File: src/rtl/alu_shift_seq_pkg.sv
// Shared definitions for the shift/rotate execute units.
// Op codes, FSM state codes and default widths.
package alu_shift_seq_pkg;

   localparam int ALU_WIDTH = 8;
   localparam int ALU_CNT_W = 3;

   typedef enum logic [1:0] {
      OP_SHL = 2'b00,
      OP_SHR = 2'b01,
      OP_ROL = 2'b10,
      OP_ROR = 2'b11
   } alu_op_e;

   localparam logic [1:0] ST_IDLE  = 2'd0;
   localparam logic [1:0] ST_SHIFT = 2'd1;
   localparam logic [1:0] ST_DONE  = 2'd2;

endpackage

File: src/rtl/alu_shift_seq_if.sv
// Request/response bundle of the sequential shift unit.
// master drives requests, slave is the execute unit.
interface alu_shift_seq_if
   import alu_shift_seq_pkg::*;
#(
   parameter int WIDTH = ALU_WIDTH,
   parameter int CNT_W = ALU_CNT_W
) ();

   logic             start_i;
   logic [1:0]       ALUOp_i;
   logic [WIDTH-1:0] rs_i;
   logic [CNT_W-1:0] count_i;
   logic             flush_i;
   logic             ready_o;
   logic             busy_o;
   logic             done_o;
   logic [WIDTH-1:0] res_o;
   logic             cout_o;

   modport master (
      output start_i, ALUOp_i, rs_i, count_i, flush_i,
      input  ready_o, busy_o, done_o, res_o, cout_o
   );

   modport slave (
      input  start_i, ALUOp_i, rs_i, count_i, flush_i,
      output ready_o, busy_o, done_o, res_o, cout_o
   );

endinterface

File: src/rtl/alu_shift_seq_shift_step.sv
// One-bit shift/rotate of the working value.
// Carry is the bit pushed out; rotates never carry.
module alu_shift_seq_shift_step
   import alu_shift_seq_pkg::*;
#(
   parameter int WIDTH = ALU_WIDTH
) (
   input  alu_op_e          op_i,
   input  logic [WIDTH-1:0] res_i,
   output logic [WIDTH-1:0] res_o,
   output logic             cout_o
);

   // single step per op
   always_comb begin
      res_o  = res_i;
      cout_o = 1'b0;
      unique case (op_i)
         OP_SHL: begin
            cout_o = res_i[WIDTH-1];
            res_o  = {res_i[WIDTH-2:0], 1'b0};
         end
         OP_SHR: begin
            cout_o = res_i[0];
            res_o  = {1'b0, res_i[WIDTH-1:1]};
         end
         OP_ROL: res_o = {res_i[WIDTH-2:0], res_i[WIDTH-1]};
         OP_ROR: res_o = {res_i[0], res_i[WIDTH-1:1]};
      endcase
   end

endmodule

File: src/rtl/alu_shift_seq.sv
// Sequential shift/rotate unit, one bit position per clock.
// Start/done handshake, flush abort, results held until next accept.
module alu_shift_seq
   import alu_shift_seq_pkg::*;
#(
   parameter int WIDTH = ALU_WIDTH,
   parameter int CNT_W = ALU_CNT_W
) (
   input  logic          clk_i,
   input  logic          rst_ni,
   alu_shift_seq_if.slave bus
);

   logic [1:0]       state_q, state_d;
   logic [CNT_W-1:0] cnt_q, cnt_d;
   alu_op_e          op_q, op_d;
   logic [WIDTH-1:0] res_q, res_d;
   logic             cout_q, cout_d;

   logic [WIDTH-1:0] step_res;
   logic             step_cout;
   logic             ready;
   logic             accept;

   alu_shift_seq_shift_step #(
      .WIDTH (WIDTH)
   ) u_step (
      .op_i   (op_q),
      .res_i  (res_q),
      .res_o  (step_res),
      .cout_o (step_cout)
   );

   assign ready  = (state_q == ST_IDLE) || (state_q == ST_DONE);
   assign accept = bus.start_i && ready && !bus.flush_i;

   // next state: flush wins over accept and over finishing a shift
   always_comb begin
      state_d = state_q;
      cnt_d   = cnt_q;
      op_d    = op_q;
      res_d   = res_q;
      cout_d  = cout_q;
      if (bus.flush_i) begin
         state_d = ST_IDLE;
         cnt_d   = '0;
      end else if (accept) begin
         op_d    = alu_op_e'(bus.ALUOp_i);
         res_d   = bus.rs_i;
         cout_d  = 1'b0;
         cnt_d   = bus.count_i;
         state_d = (bus.count_i == '0) ? ST_DONE : ST_SHIFT;
      end else begin
         case (state_q)
            ST_SHIFT: begin
               res_d  = step_res;
               cout_d = step_cout;
               cnt_d  = cnt_q - CNT_W'(1);
               if (cnt_q == CNT_W'(1)) begin
                  state_d = ST_DONE;
               end
            end
            default: state_d = ST_IDLE;
         endcase
      end
   end

   // state and datapath registers
   always_ff @(posedge clk_i or negedge rst_ni) begin
      if (!rst_ni) begin
         state_q <= ST_IDLE;
         cnt_q   <= '0;
         op_q    <= OP_SHL;
         res_q   <= '0;
         cout_q  <= 1'b0;
      end else begin
         state_q <= state_d;
         cnt_q   <= cnt_d;
         op_q    <= op_d;
         res_q   <= res_d;
         cout_q  <= cout_d;
      end
   end

   assign bus.ready_o = ready;
   assign bus.busy_o  = (state_q == ST_SHIFT);
   assign bus.done_o  = (state_q == ST_DONE);
   assign bus.res_o   = res_q;
   assign bus.cout_o  = cout_q;

endmodule

File: src/flat_wrapper.sv
// flat-port wrapper written by rule: the top's interface ports become plain ports
module alu_shift_seq_flat import alu_shift_seq_pkg::*;
#(
   parameter int WIDTH = ALU_WIDTH,
   parameter int CNT_W = ALU_CNT_W
)
  (clk_i, rst_ni, bus_start_i, bus_ALUOp_i, bus_rs_i, bus_count_i, bus_flush_i, bus_ready_o, bus_busy_o, bus_done_o, bus_res_o, bus_cout_o);
  alu_shift_seq_if #(.WIDTH(WIDTH), .CNT_W(CNT_W)) bus_i ();
  input  logic clk_i;
  input  logic rst_ni;
  input wire logic [$bits(bus_i.start_i)-1:0] bus_start_i;
  input wire logic [$bits(bus_i.ALUOp_i)-1:0] bus_ALUOp_i;
  input wire logic [$bits(bus_i.rs_i)-1:0] bus_rs_i;
  input wire logic [$bits(bus_i.count_i)-1:0] bus_count_i;
  input wire logic [$bits(bus_i.flush_i)-1:0] bus_flush_i;
  output wire logic [$bits(bus_i.ready_o)-1:0] bus_ready_o;
  output wire logic [$bits(bus_i.busy_o)-1:0] bus_busy_o;
  output wire logic [$bits(bus_i.done_o)-1:0] bus_done_o;
  output wire logic [$bits(bus_i.res_o)-1:0] bus_res_o;
  output wire logic [$bits(bus_i.cout_o)-1:0] bus_cout_o;
  assign bus_i.start_i = bus_start_i;
  assign bus_i.ALUOp_i = bus_ALUOp_i;
  assign bus_i.rs_i = bus_rs_i;
  assign bus_i.count_i = bus_count_i;
  assign bus_i.flush_i = bus_flush_i;
  assign bus_ready_o = bus_i.ready_o;
  assign bus_busy_o = bus_i.busy_o;
  assign bus_done_o = bus_i.done_o;
  assign bus_res_o = bus_i.res_o;
  assign bus_cout_o = bus_i.cout_o;
  alu_shift_seq #(.WIDTH(WIDTH), .CNT_W(CNT_W)) u_core (.clk_i(clk_i), .rst_ni(rst_ni), .bus(bus_i));
endmodule
File: config.mk
export PLATFORM = ihp-sg13g2
export DESIGN_NAME = alu_shift_seq_flat
export DESIGN_NICKNAME = d
export VERILOG_FILES = /design/src/rtl/alu_shift_seq_pkg.sv /design/src/rtl/alu_shift_seq_if.sv /design/src/rtl/alu_shift_seq_shift_step.sv /design/src/rtl/alu_shift_seq.sv /design/src/flat_wrapper.sv
export SDC_FILE = /design/constraint.sdc
export NUM_CORES = 1
export LEC_CHECK = 0
export ABC_AREA = 1
export BUFFER_PORTS_ARGS = -buffer_cell sg13g2_buf_2
export CAP_MARGIN = 40
export CELL_PAD_IN_SITES_DETAIL_PLACEMENT = 2
export CELL_PAD_IN_SITES_GLOBAL_PLACEMENT = 2
export CORE_UTILIZATION = 30
export CTS_CLUSTER_SIZE = 7
export DETAILED_ROUTE_END_ITERATION = 7
export PLACE_DENSITY_LB_ADDON = 0.08
export SLEW_MARGIN = 20
export SYNTH_ARGS = -nofsm -noshare
export SYNTH_HDL_FRONTEND = slang
export SYNTH_HIERARCHICAL = 1
export SYNTH_SLANG_ARGS = --single-unit
File: constraint.sdc
create_clock -name clk_i -period 1.2 [get_ports clk_i]
set_clock_uncertainty 0.15 [all_clocks]
set_input_delay 0.06 -clock clk_i [delete_from_list [all_inputs] [get_ports clk_i]]
set_output_delay 0.06 -clock clk_i [all_outputs]
set_load 0.01 [all_outputs]
* Word-level counts from Yosys, hierarchy flattened
Cells that the tools add are included.
** Storage, ports and cells
- Register bits :: 16
- Input port bits :: 17
- Output and inout port bits :: 12
** Cells by class
- $add $sub $neg :: 1
- Equality and inequality tests :: 7
- Mux-type cells :: 14
- Bitwise logic cells :: 1
- Reductions and logical operators :: 11
** Operator list (number)
- one-hot mux 8 bit (4 select lines) :: 1
- 2-to-1 mux 8 bit :: 2
- 2-to-1 mux 2 bit :: 5
- 2-to-1 mux 3 bit :: 3
- equality test 2 bit (second input constant) :: 3
- equality test 2 x 1 -> 1 bit (second input constant) :: 2
- logical NOT 2 bit :: 2
- != test 4 x 2 -> 1 bit (second input constant) :: 1
- AND reduction 2 bit :: 2
- equality test 3 x 1 -> 1 bit (second input constant) :: 1
- logical NOT 3 bit :: 1
- nonzero test 3 bit :: 1
- subtractor 3 x 1 -> 3 bit (second input constant) :: 1
- logical AND 1 bit :: 2
- 2-to-1 mux 1 bit :: 2
- one-hot mux 1 bit (2 select lines) :: 1
- nonzero test 2 bit :: 1
- logical NOT 1 bit :: 1
- logical OR 1 bit :: 1
- inverter 1 bit :: 1

* Logic depth before layout (Yosys ltp)
Gate-level depths: netlist of the first run.
- Depth after elaboration :: 6
- Gate-level depth with buffers :: 7
- Depth with buffers taken out :: 7

* By module
Netlist of the first run, hierarchy kept.
** Modules (own cells, without submodules)
- alu_shift_seq :: times used 1, cells an instance 108, area an instance 1538.6 um^2, seq. area each 783.8 um^2
- alu_shift_seq_shift_step :: times used 1, cells an instance 27, area an instance 219.5 um^2, seq. area each 0.0 um^2

* Least setup slack after synthesis of the first run
OpenSTA, ideal clock, no wires.
- Path kind :: register -> register
- Start :: reg u_core.state_q[0]
- End :: reg u_core.res_q[7] (netlist: u_core/bus.res_o[7])
- Library setup time :: 0.120 ns
- Arrival time :: 0.725 ns
- Path slack :: 0.205 ns
- Stages on the path, launching flop included :: 8
- Buffers on the path :: 0
- Clock period less this slack :: 0.995 ns
- Cell sequence :: dfrbpq_1 > inv_1 > nor2_1 > nand2_1 > nand2_2 > inv_4 > nand2_1 > nand2_1
** On the way
- Longest elaborated chain between the ends :: 6
- Elaborated cells between the ends (all ways) :: 9
- Classes of those cells :: eq/ne (2); mux (1); reduce/logical (6)
** RTL lines
- start, declared :: line alu_shift_seq.sv:14 : logic [1:0] state_q, state_d;
- start signal, assigned :: line alu_shift_seq.sv:77 : state_q <= state_d;
- equality test 2 bit or logical NOT 2 bit (tied branches) :: line alu_shift_seq.sv:34 : assign ready = (state_q == ST_IDLE) || (state_q == ST_DONE);
- logical OR 1 bit (*) :: line alu_shift_seq.sv:34
- named net bus_ready_o :: line flat_wrapper.sv:16 : output wire logic [$bits(bus_i.ready_o)-1:0] bus_ready_o;
- logical AND 1 bit (*) (2 in series) :: line alu_shift_seq.sv:35 : assign accept = bus.start_i && ready && !bus.flush_i;
- nonzero test 2 bit (no line)
- AND reduction 2 bit (no line)
- end signal, assigned :: line alu_shift_seq.sv:80 : res_q <= res_d;
- end, declared :: line alu_shift_seq.sv:17 : logic [WIDTH-1:0] res_q, res_d;
The timed path passes the listed nets; every way through them passes the cells marked *.
A chain may end at the register's enable or synchronous reset.

* Final worst setup path of the first run
- Start :: reg u_core.state_q[0]
- End :: reg u_core.res_q[0] (netlist: u_core/bus.res_o[0])
** On the way
- Longest elaborated chain between the ends :: 6
- Elaborated cells between the ends (all ways) :: 9
- Classes of those cells :: eq/ne (2); mux (1); reduce/logical (6)
** RTL lines (line)
- equality test 2 bit or logical NOT 2 bit (tied branches) :: alu_shift_seq.sv:34
- logical OR 1 bit :: alu_shift_seq.sv:34
- logical AND 1 bit (2 in series) :: alu_shift_seq.sv:35
- nonzero test 2 bit (no line)
- AND reduction 2 bit (no line)
Parallel ways exist; a longest one is shown, timed or not.

==> impl_results.md, run 1 <==
- Count of cell types in the netlist: 18
- Reg2reg setup slack: 110 ps
- Die Footprint: 12400 sq um
- Rows: 19
- Largest net degree at the start of global routing: 9
- Worst-Skew Late Latency: 180 ps
- Global Route Usage Sum: 5.76%
- Worst-margin pin slew: 252 ps
- Multiplexer share of the synthesized area: 2.06%
- Final min period: 1090 ps
- Placer Congestion: 0.473
- Grt total ovfl: 0
- CP startpoint kind: flip-flop
- PwrDens: 801 nW/um^2
- Slew margin rel.: 89.9%
- Critical hold path startpoint: bus_start_i
- Final worst-path cycle share: 90.6%
- FF-to-FF End: u_core/bus.res_o[0]
- Status: finished, violations left
- Antenna viol nets, final: 0
- DRT Pass-1 Iters: 4
- Root Driver: buf_4
- Data required time of the worst path: 1120 ps
- Top Ports: 29
- Dpl ws: 82.7 ps
- Inst Count DP: 171
- Mapped Avg Cell Area: 13.0 sq um
- Max-fanout violation count: 0
- H-Tree Depth: 2
- # setup viols final: 0
- XOR/XNOR share of the synthesized area: 1.65%
- Share of cells above drive strength 1: 21.1%
- Worst-path clk slew: 40 ps
- Final Slew Violations: 0
- R2r worst-path depth: 6
- Tapcells: 0
- FMAX: 920 MHz
- Hold Path Sink: u_core/state_q[0]
- Instance area after placement: 2060 sq um
- Simple logic cell fraction of the synthesized area: 38.0%
- Synth warn: 5
- Crit Reg-Reg Startpoint: u_core/state_q[0]
- Detailed Place HPWL: 3800 um
- Maxcap violations: 0
- Die X: 112 um
- CTS buffer count: 5
- Core area: 5450 sq um
- Worst Hold Depth: 3
- Clock tree sinks: 16
- Final worst setup slack: 113 ps
- Initial drt markers: 40
- Post-synthesis compound-gate area fraction: 6.71%
- Buffers on Ports: 28
- Initial core utilization: 32.3%
- Clock Path Buffers: 2
- RSZ-0062 raised after global routing: no
- Final hold violations: 1
- Layout area overhead: 33.1%
- Setup tns final: 0 ps
- Vias in the first global route: 1152
- CP endpoint kind: flip-flop
- Worst-path fanout max: 8
- Worst hold margin: -2.40 ps
- Final instance area: 2340 sq um
- Nets: 209
- N_diodes: 0
- Largest family of logic cells by synthesized area: simple AND/OR/NAND/NOR gates
- TritonCTS clock tree: built
- Failing checks: negative hold slack
- First-pass GRT wire length: 7690 um
- Worst min path class: input pin to flip-flop
- Remaining DRCs: 0
- Crit path arrival time: 1010 ps
- Net Count, Synth: 152
- Via count: 1046
- Mapped Cells: 135
- Number of synthesized register bits: 16
- Via-to-Cell Ratio: 5.51
- Worst vdd ir: 6300 uV
- Setup CP Type: flip-flop to flip-flop
- Leak: 200 nW
- Synthesized area: 1760 sq um
- Final Instance Count excl. Fillers: 190
- Wirelength per Cell: 25.3 um
- Initial antenna violation count: 0
- Register area share after synthesis: 44.6%
- Routed wire length: 4800 um
- Die Ht: 112 um
==> stage by stage <==
step	utilization (%)	total power, mW
CTS	42.5	1.89
finish	43.0	1.88
global placement	37.8	1.56
floorplan	-	1.33
detailed placement	37.8	1.58
global route	43.0	2.01
==> cell usage after synthesis <==
library cell	instances	area, sq um
buf_8	1	23.6
xnor2_1	2	29.0
nand3b_1	1	12.7
buf_2	1	9.07
inv_1	12	65.3
nand3_1	12	109
dfrbpq_1	16	784
nor2_1	8	58.1
mux2_1	2	36.3
nor2b_1	1	9.07
nand2_1	59	428
nor3_1	2	18.1
a21oi_1	6	54.4
o21ai_1	7	63.5
nor2_2	1	10.9
nand2_2	2	21.8
inv_4	1	10.9
buf_4	1	14.5
==> critical path: stages (launching register included) <==
cell      delay (ps)
dfrbpq_1         210
nor2_2            80
buf_1            190
nand3_1          170
nand2_1           80
nand2_1           50
nand2_1           30
==> logic make-up after synthesis <==
logic type                count (synthesis)
and+or+nand+nor                          86
DFF                                      16
buffers and inverters                    16
AOI/OAI and AO/OA                        13
xor gates and xnor gates                  2
muxes                                     2
==> how the worst max path moves through the flow <==
| stage | startpoint | to | slack [ps] |
|---|---|---|---|
| 3_5_place_dp | u_core/state_q[0] | u_core/bus.res_o[4] | 80 |
| 3_3_place_gp | u_core/state_q[0] | u_core/bus.res_o[5] | 140 |
| 4_1_cts | u_core/state_q[0] | u_core/bus.res_o[1] | 60 |
| 2_1_floorplan | u_core/state_q[0] | u_core/bus.res_o[7] | 200 |
| 5_1_grt | u_core/state_q[0] | u_core/bus.res_o[4] | 8 |
| 6_report | u_core/state_q[0] | u_core/bus.res_o[0] | 110 |
==> layout by cell type (no fill, tap or decap), types with 6 or more instances in the layout <==
cell / count
a21oi_1: 6
nor2_1: 8
o21ai_1: 7
dfrbpq_1: 16
dlygate4sd3_1: 11
nand3_1: 12
buf_2: 29
inv_1: 12
buf_1: 12
nand2_1: 58
==> final cells by class <==
class                           instances  area (sq um)
Inverter                               13          76.2
Sequential cell                        16           784
Multi-Input combinational cell        103           855
Clock buffer                            5          72.6
Timing Repair Buffer                   53           553
Fill cell                             389          3110
==> power by group <==
part	internal (mW)	switching [mW]
Clock	0.153	0.127
Combinational	0.254	0.287
Sequential	0.937	0.117
Total	1.34	0.531
==> layer usage <==
layer	up-vias	GRT usage (%)	routed length (um)
Metal1	555	-	-
Metal2	477	15.7	2780
Metal3	14	8.29	1960
Metal4	0	0	61
Metal5	-	0	0
==> what timing repair did <==
item | in CTS | in global routing
gates resized for setup | 0 | 2
setup buffers | 0 | 3
setup endpoints to repair | 0 | 6
hold buffers | 11 | 0
endpoints found under the hold margin | 12 | 0
==> registers in the layout (all words and copies together), names as in the netlist <==
register and count:
u_core/bus.cout_o 1, u_core/bus.res_o 8, u_core/cnt_q 3, u_core/op_q 2, u_core/state_q 2
No activity file was read; power rests on OpenSTA's default activity.
==> run 2, diff against run 1 <==
--- a/config.mk
+++ b/config.mk
@@ -5,7 +5,6 @@
 export SDC_FILE = /design/constraint.sdc
 export NUM_CORES = 1
 export LEC_CHECK = 0
-export ABC_AREA = 1
 export BUFFER_PORTS_ARGS = -buffer_cell sg13g2_buf_2
 export CAP_MARGIN = 40
 export CELL_PAD_IN_SITES_DETAIL_PLACEMENT = 2
==> run 2 against run 1 <==
- the run now ends clean
- total power is 6.9% lower
- flip-flop and latch count did not move
- cell count down 14%
- sequential share of layout area is 0.28 points lower
- combinational power is 13% lower
- global-route usage fell by 0.64 points
- non-clock buffer count rose by 3
- wire length is 7.6% lower
- sequential power is 6% lower
- critical path depth stayed put
- critical endpoint is now u_core/bus.res_o[5]
- highest routed layer is now Metal3
==> impl_results.md, run 2 <==
- Fill cell count: 408 (+4.9%)
- Final Slew Violations: 0 (unchanged)
- Synth Flop Type: dfrbpq_1
- Number of synthesized register bits: 16 (unchanged)
- Nets: 183 (-12%)
- Buffers on Ports: 28 (unchanged)
- Area occupied by multi-input gates: 758 sq um (-11%)
- Antenna viol nets, final: 0 (unchanged)
- Net Count, Synth: 127 (-16%)
- Area leader, netlist: dfrbpq_1
- Initial core utilization: 31.4% (-0.87 points)
- Core area: 5910 sq um (+8.6%)
- Largest register FFs: 8 (unchanged)
- Utilization after layout: 39.9% (-3.1 points)
- # setup viols final: 0 (unchanged)
- Worst vdd ir: 4190 uV (-34%)
- Clock Path Buffers: 2 (unchanged)
- Worst-Skew Late Latency: 180 ps (about the same)
- Setup tns final: 0 ps (unchanged)
- N_diodes: 0 (unchanged)
- Count leader, synth: inv_1
- FMAX: 891 MHz (-3.2%)
- Worst-margin pin slew: 253 ps (+0.996 ps)
- Crit Reg-Reg Startpoint: u_core/op_q[0]
- Largest family of logic cells by synthesized area: simple AND/OR/NAND/NOR gates
- Post-synthesis compound-gate area fraction: 12.8% (+6.1 points)
- Maxcap violations: 0 (unchanged)
- Crit-path most repeated cell: buf_2
- Final hold violations: 0 (-1)
- Critical hold path startpoint: u_core/bus.cout_o
- Register area share after synthesis: 42.2% (-2.4 points)
- Most frequent cells in the layout: buf_2, inv_1, dlygate4sd3_1, dfrbpq_1, nor3_1
- XOR/XNOR share of the synthesized area: 0.781% (-0.87 points)
- H-Tree Depth: 2 (unchanged)
- Crit path max-delay family: buffers and inverters
- Die Footprint: 12900 sq um (+3.9%)
- Final worst setup slack: 77.1 ps (-35.4 ps)
- Final worst-path cycle share: 93.6% (+3.0 points)
- Vias in the first global route: 1093 (-5.1%)
- Post-CTS Setup Inserts: 0 (unchanged)
- Mapped Avg Cell Area: 16.9 sq um (+30%)
- Initial drt markers: 40 (unchanged)
- Multiplexer share of the synthesized area: 8.89% (+6.8 points)
- Global Route Usage Sum: 5.12% (-0.64 points)
- CP max stage delay: 340 ps (+130 ps)
- Tapcells: 0 (unchanged)
- Dpl ws: 145 ps (+62.7 ps)
- Largest net degree at the start of global routing: 9 (unchanged)
- Slew margin rel.: 89.9% (about the same)
- Routed wire length: 4440 um (-7.6%)
- Simple logic cell fraction of the synthesized area: 18.4% (-20 points)
- Most common cell after layout, fill and taps aside: buf_2
- Placer Congestion: 0.478 (+0.97%)
- CP startpoint kind: input pin
- RSZ-0062 raised after global routing: no
- CP endpoint kind: flip-flop
- Via-to-Cell Ratio: 5.71 (+3.8%)
- Setup CP Type: input pin to flip-flop
- Layout area overhead: 27.1%
- Routed wl Metal3: 2060 um (+4.8%)
- Share of cells above drive strength 1: 25.0% (+3.9 points)
- Synthesized area: 1860 sq um (+5.7%)
- Count of cell types in the netlist: 27 (+9)
- CTS buffer count: 5 (unchanged)
- Top Ports: 29 (unchanged)
- Instance area after placement: 2020 sq um (-1.9%)
- Rows: 20 (+1)
- DRT Pass-1 Iters: 3 (-1)
- CP startpoint: bus_flush_i
- Die X: 114 um (+1.9%)
- Status: completed
- Grt total ovfl: 0 (unchanged)
- Clock tree sinks: 16 (unchanged)
- Commonest cells post-synth: inv_1, dfrbpq_1, nor3_1
- First-pass GRT wire length: 7040 um (-8.4%)
- Worst min path class: flip-flop to flip-flop
- Root Driver: buf_4
- Detailed Place HPWL: 3360 um (-12%)
- CP max stage cell: dlygate4sd3_1
- PwrDens: 740 nW/um^2 (-7.7%)
- Wirelength per Cell: 27.1 um (+7.1%)
- Max-fanout violation count: 0 (unchanged)
- Sequential cell area: 784 sq um (unchanged)
- Crit path arrival time: 1010 ps (about the same)
- Post-synth top area share: 42.2% (-2.4 points)
- Initial antenna violation count: 0 (unchanged)
- Worst-path fanout max: 6 (-2)
- Mapped Cells: 110 (-19%)
- Die Ht: 114 um (+1.9%)
- Leak: 231 nW (+16%)
- Metal4 routed WL: 0 um (-100%)
- Synth warn: 5 (unchanged)
- Top post-synthesis cells by area: dfrbpq_1, a221oi_1, mux2_1, buf_16, inv_1
- Wl on Metal2: 2380 um (-14%)
- Final min period: 1120 ps (+35.4 ps)
- Worst-path clk slew: 40 ps (about the same)
- Remaining DRCs: 0 (unchanged)
- Critical path cell sequence: dlygate4sd3_1 -> buf_2 -> nor2_2 -> and2_2 -> buf_2 -> a221oi_1
- Data required time of the worst path: 1090 ps (-30 ps)
- Final instance area: 2360 sq um (+0.85%)
- TritonCTS clock tree: built
- Crit path buffers/inverters: 3 (+2)
- Via count: 937 (-10%)
## run 2: changes by cell type after synthesis, sizes merged, moves of 10 or more
cell	before	now
nand2	61	3
inv	13	23
nand3	12	1
a221oi	0	10
nor3	2	13
## run 2: stage by stage
stage                     hold slack [ps]  std cells  power [mW]
after floorplan                      7.01        110        1.30
after global placement               81.3        143        1.43
after detailed placement             88.8        143        1.44
after CTS                             168        164        1.77
after global routing                  181        164        1.86
final                                 164        164        1.75
## run 2: timing repair
action	4_1_cts	5_1_grt
resized for setup	0	1
hold buffers	16	0
endpoints found under the hold margin	14	0
endpoints found under the setup margin	0	2
## run 2: where the power goes
| part | switching, mW | total (mW) | internal (mW) |
|---|---|---|---|
| sequential | 0.101 | 0.991 | 0.890 |
| clock | 0.130 | 0.283 | 0.153 |
| combinational | 0.210 | 0.473 | 0.264 |
## run 2: cell type report
type,count,share of cell area (%)
Sequential cell,16,33.2
Multi-Input combinational cell,64,32.1
Timing Repair Buffer,56,26.3
Inverter,23,5.30
Clock buffer,5,3.07
## run 2: path summary, 6_finish.rpt
check | to | slack (ps) | depth (start not counted)
max in group asynchronous | u_core/state_q[0] | 330 | 3
min in group asynchronous | u_core/bus.res_o[6] | 260 | 2
setup reg to reg | u_core/bus.res_o[1] | 130 | 4
hold / removal | u_core/bus.cout_o | 160 | 1
hold reg to reg | u_core/bus.cout_o | 160 | 1
setup / recovery | u_core/bus.res_o[5] | 80 | 6
## run 2: cell families (layout without fill, tap and decap cells)
logic type      count (synthesis)  in the layout
mux                             9              9
simple gates                   35             35
buf+inv                        30             84
compound gates                 19             19
xor+xnor                        1              1
flops                          16             16
## run 2: routing by layer
| metal | global-route usage (%) | vias to the layer above | share of wire (%) |
|---|---|---|---|
| Metal1 | - | 500 | - |
| Metal2 | 12.2 | 437 | 54 |
| Metal3 | 8.65 | 0 | 46 |
| Metal4 | 0 | 0 | 0 |
| Metal5 | 0 | - | 0 |
==> run 3, diff against run 2 <==
--- a/config.mk
+++ b/config.mk
@@ -9,12 +9,11 @@
 export CAP_MARGIN = 40
 export CELL_PAD_IN_SITES_DETAIL_PLACEMENT = 2
 export CELL_PAD_IN_SITES_GLOBAL_PLACEMENT = 2
-export CORE_UTILIZATION = 30
+export CORE_UTILIZATION = 34
 export CTS_CLUSTER_SIZE = 7
 export DETAILED_ROUTE_END_ITERATION = 7
 export PLACE_DENSITY_LB_ADDON = 0.08
 export SLEW_MARGIN = 20
 export SYNTH_ARGS = -nofsm -noshare
 export SYNTH_HDL_FRONTEND = slang
-export SYNTH_HIERARCHICAL = 1
 export SYNTH_SLANG_ARGS = --single-unit
==> run 3 against run 2 <==
- setup slack worse by 4.7 ps
- register-to-register slack lost 60 ps
- critical path depth is 1 lower
- cell count is 16% lower
- final area fell by 7.8%
- via count down 18%
- worst hold slack lost 150 ps
- largest cell class is now multi-input gates
==> impl_results.md, run 3 <==
- Status: completed
- Die Footprint: 11000 sq um (-15%)
- Setup tns final: 0 ps (unchanged)
- Post-synth top area share: 47.0% (+4.8 points)
- Synth Flop Type: dfrbpq_1
- Detailed Place HPWL: 3000 um (-11%)
- Most frequent cells in the layout: buf_2, mux2_1, dfrbpq_1
- Die X: 105 um (-7.6%)
- # setup viols final: 0 (unchanged)
- H-Tree Depth: 2 (unchanged)
- Number of synthesized register bits: 16 (unchanged)
- Clock Path Buffers: 2 (unchanged)
- Via-to-Cell Ratio: 5.55 (-2.8%)
- Antenna viol nets, final: 0 (unchanged)
- Leak: 169 nW (-27%)
- Top Ports: 29 (unchanged)
- Wirelength per Cell: 28.5 um (+5.2%)
- Nets: 157 (-14%)
- Initial drt markers: 19 (-53%)
- Count leader, synth: mux2_1
- Final min period: 1130 ps (+4.72 ps)
- Utilization after layout: 45.9% (+6.0 points)
- Core area: 4740 sq um (-20%)
- Max-fanout violation count: 0 (unchanged)
- Register area share after synthesis: 47.0% (+4.8 points)
- Layout area overhead: 30.5%
- First-pass GRT wire length: 6240 um (-11%)
- Multiplexer share of the synthesized area: 23.9% (+15 points)
- Routed wire length: 3930 um (-11%)
- Rows: 18 (-10%)
- Final Slew Violations: 0 (unchanged)
- Crit path arrival time: 1040 ps (+30 ps)
- CP startpoint: u_core.state_q[0]
- Synthesized area: 1670 sq um (-10%)
- Remaining DRCs: 0 (unchanged)
- Setup crit end: u_core.bus.res_o[4]
- Mapped Avg Cell Area: 18.9 sq um (+12%)
- Most common cell after layout, fill and taps aside: buf_2
- Net Count, Synth: 105 (-17%)
- FMAX: 887 MHz (-0.42%)
- Worst-margin pin slew: 228 ps (-25.0 ps)
- Via count: 766 (-18%)
- Slew margin rel.: 90.9% (+1.0 points)
- Worst-Skew Late Latency: 180 ps (about the same)
- Routing usage on Metal3: 8.48% (-0.17 points)
- GR Util Metal2: 13.7% (+1.4 points)
- Placer Congestion: 0.492 (+2.9%)
- Initial core utilization: 35.2% (+3.8 points)
- Simple logic cell fraction of the synthesized area: 12.1% (-6.3 points)
- Commonest cells post-synth: mux2_1, dfrbpq_1, o21ai_1
- DRT Pass-1 Iters: 2 (-1)
- XOR/XNOR share of the synthesized area: 1.74% (+0.96 points)
- Count of cell types in the netlist: 18 (-33%)
- R2r worst-path depth: 5 (+1)
- Vias in the first global route: 893 (-18%)
- N_diodes: 0 (unchanged)
- Largest register FFs: 8 (unchanged)
- Data required time of the worst path: 1120 ps (+30 ps)
- Area leader, netlist: dfrbpq_1
- RSZ-0062 raised after global routing: no
- Worst vdd ir: 4970 uV (+19%)
- Buffers on Ports: 28 (unchanged)
- Crit Reg-Reg Startpoint: u_core.state_q[0]
- Final worst-path cycle share: 94.0% (+0.39 points)
- Share of cells above drive strength 1: 27.5% (+2.5 points)
- Inst Count DP: 121 (-15%)
- Root Driver: buf_4
- FF-to-FF End: u_core.bus.res_o[4]
- Largest family of logic cells by synthesized area: multiplexers
- Final hold violations: 0 (unchanged)
- CP endpoint kind: flip-flop
- Die Ht: 105 um (-7.6%)
- Critical hold path startpoint: bus_rs_i[2]
- Synth warn: 1 (-4)
- Reg2reg setup slack: 70 ps (-60 ps)
- Initial antenna violation count: 0 (unchanged)
- Metal4 usage: 0% (unchanged)
- Setup CP Type: flip-flop to flip-flop
- Tapcells: 0 (unchanged)
- GRT Max-Usage Layer: Metal2
- Largest net degree at the start of global routing: 9 (unchanged)
- CP startpoint kind: flip-flop
- Grt total ovfl: 0 (unchanged)
- Mapped Cells: 88 (-20%)
- Worst-path fanout max: 6 (unchanged)
- TritonCTS clock tree: built
- PwrDens: 860 nW/um^2 (+16%)
- Global Route Usage Sum: 5.38% (+0.26 points)
- Maxcap violations: 0 (unchanged)
- Worst min path class: input pin to flip-flop
- Worst-path clk slew: 40 ps (about the same)
- Clock tree sinks: 16 (unchanged)
- Final Instance Count excl. Fillers: 138 (-16%)
- CTS buffer count: 5 (unchanged)
- Post-synthesis compound-gate area fraction: 9.46% (-3.3 points)
- Top post-synthesis cells by area: dfrbpq_1, mux2_1, o21ai_1, nand2b_1, buf_8
## run 3: cell types whose count changed after synthesis, sizes merged, moves of 3 or more
cell,delta
inv,-17
mux2,+13
a221oi,-8
nor3,-8
o21ai,+5
a21o,-3
buf,-3
## run 3: through the flow
step,hold WS [ps],instance area (sq um),setup WS [ps],power [mW]
final,12.3,2180,72.4,1.87
after global routing,5.45,2180,2.63,1.98
after CTS,8.55,2140,34.7,1.89
after detailed placement,78.7,1930,61.0,1.59
after global placement,76.3,1930,109,1.57
after floorplan,-31.3,1670,157,1.38
## run 3: how the worst min path moves through the flow
stage	depth (start not counted)	slack, ps	endpoint
CTS	3	9	u_core.bus.res_o[6]
finish	3	10	u_core.bus.res_o[2]
global route	3	5	u_core.bus.res_o[6]
floorplan	1	-30	u_core.cnt_q[0]
detailed placement	2	80	u_core.cnt_q[0]
global placement	1	80	u_core.cnt_q[1]
## run 3: layout make-up
cell class / instances / area (sq um)
repair buffers: 49 / 499
multi-input cells: 62 / 787
clock buffers: 5 / 72.6
flip-flops and latches: 16 / 784
inverters: 6 / 32.7
fillers: 314 / 2560
## run 3: repair_timing
action,CTS,global route
endpoints found under the setup margin,0,7
setup buffers,0,3
gates resized for setup,0,0
hold buffers,9,0
endpoints found under the hold margin,8,0
## run 3: kinds of logic (layout without fill, tap and decap cells)
family	after synthesis	after routing
muxes	22	22
and+or+nand+nor	22	22
AOI/OAI and AO/OA	16	16
DFF	16	16
xor gates and xnor gates	2	2
buffers and inverters	10	60
## run 3: worst max-delay path, stage by stage (launching register included)
cell      delay (ps)
dfrbpq_1         240
nand2b_2         130
nand2b_2         100
buf_4            110
mux2_1           160
mux2_1           110
## run 3: metal layers
layer   vias to the layer above  wire length [um]
Metal4                        0                 8
Metal2                      341              2230
Metal3                        4              1700
Metal5                        -                 0
Metal1                      421                 -
## run 3: power by group
part	internal, mW	total [mW]	switching [mW]
registers	0.937	1.05	0.116
logic	0.337	0.539	0.202
clock network	0.153	0.278	0.125
total	1.43	1.87	0.444
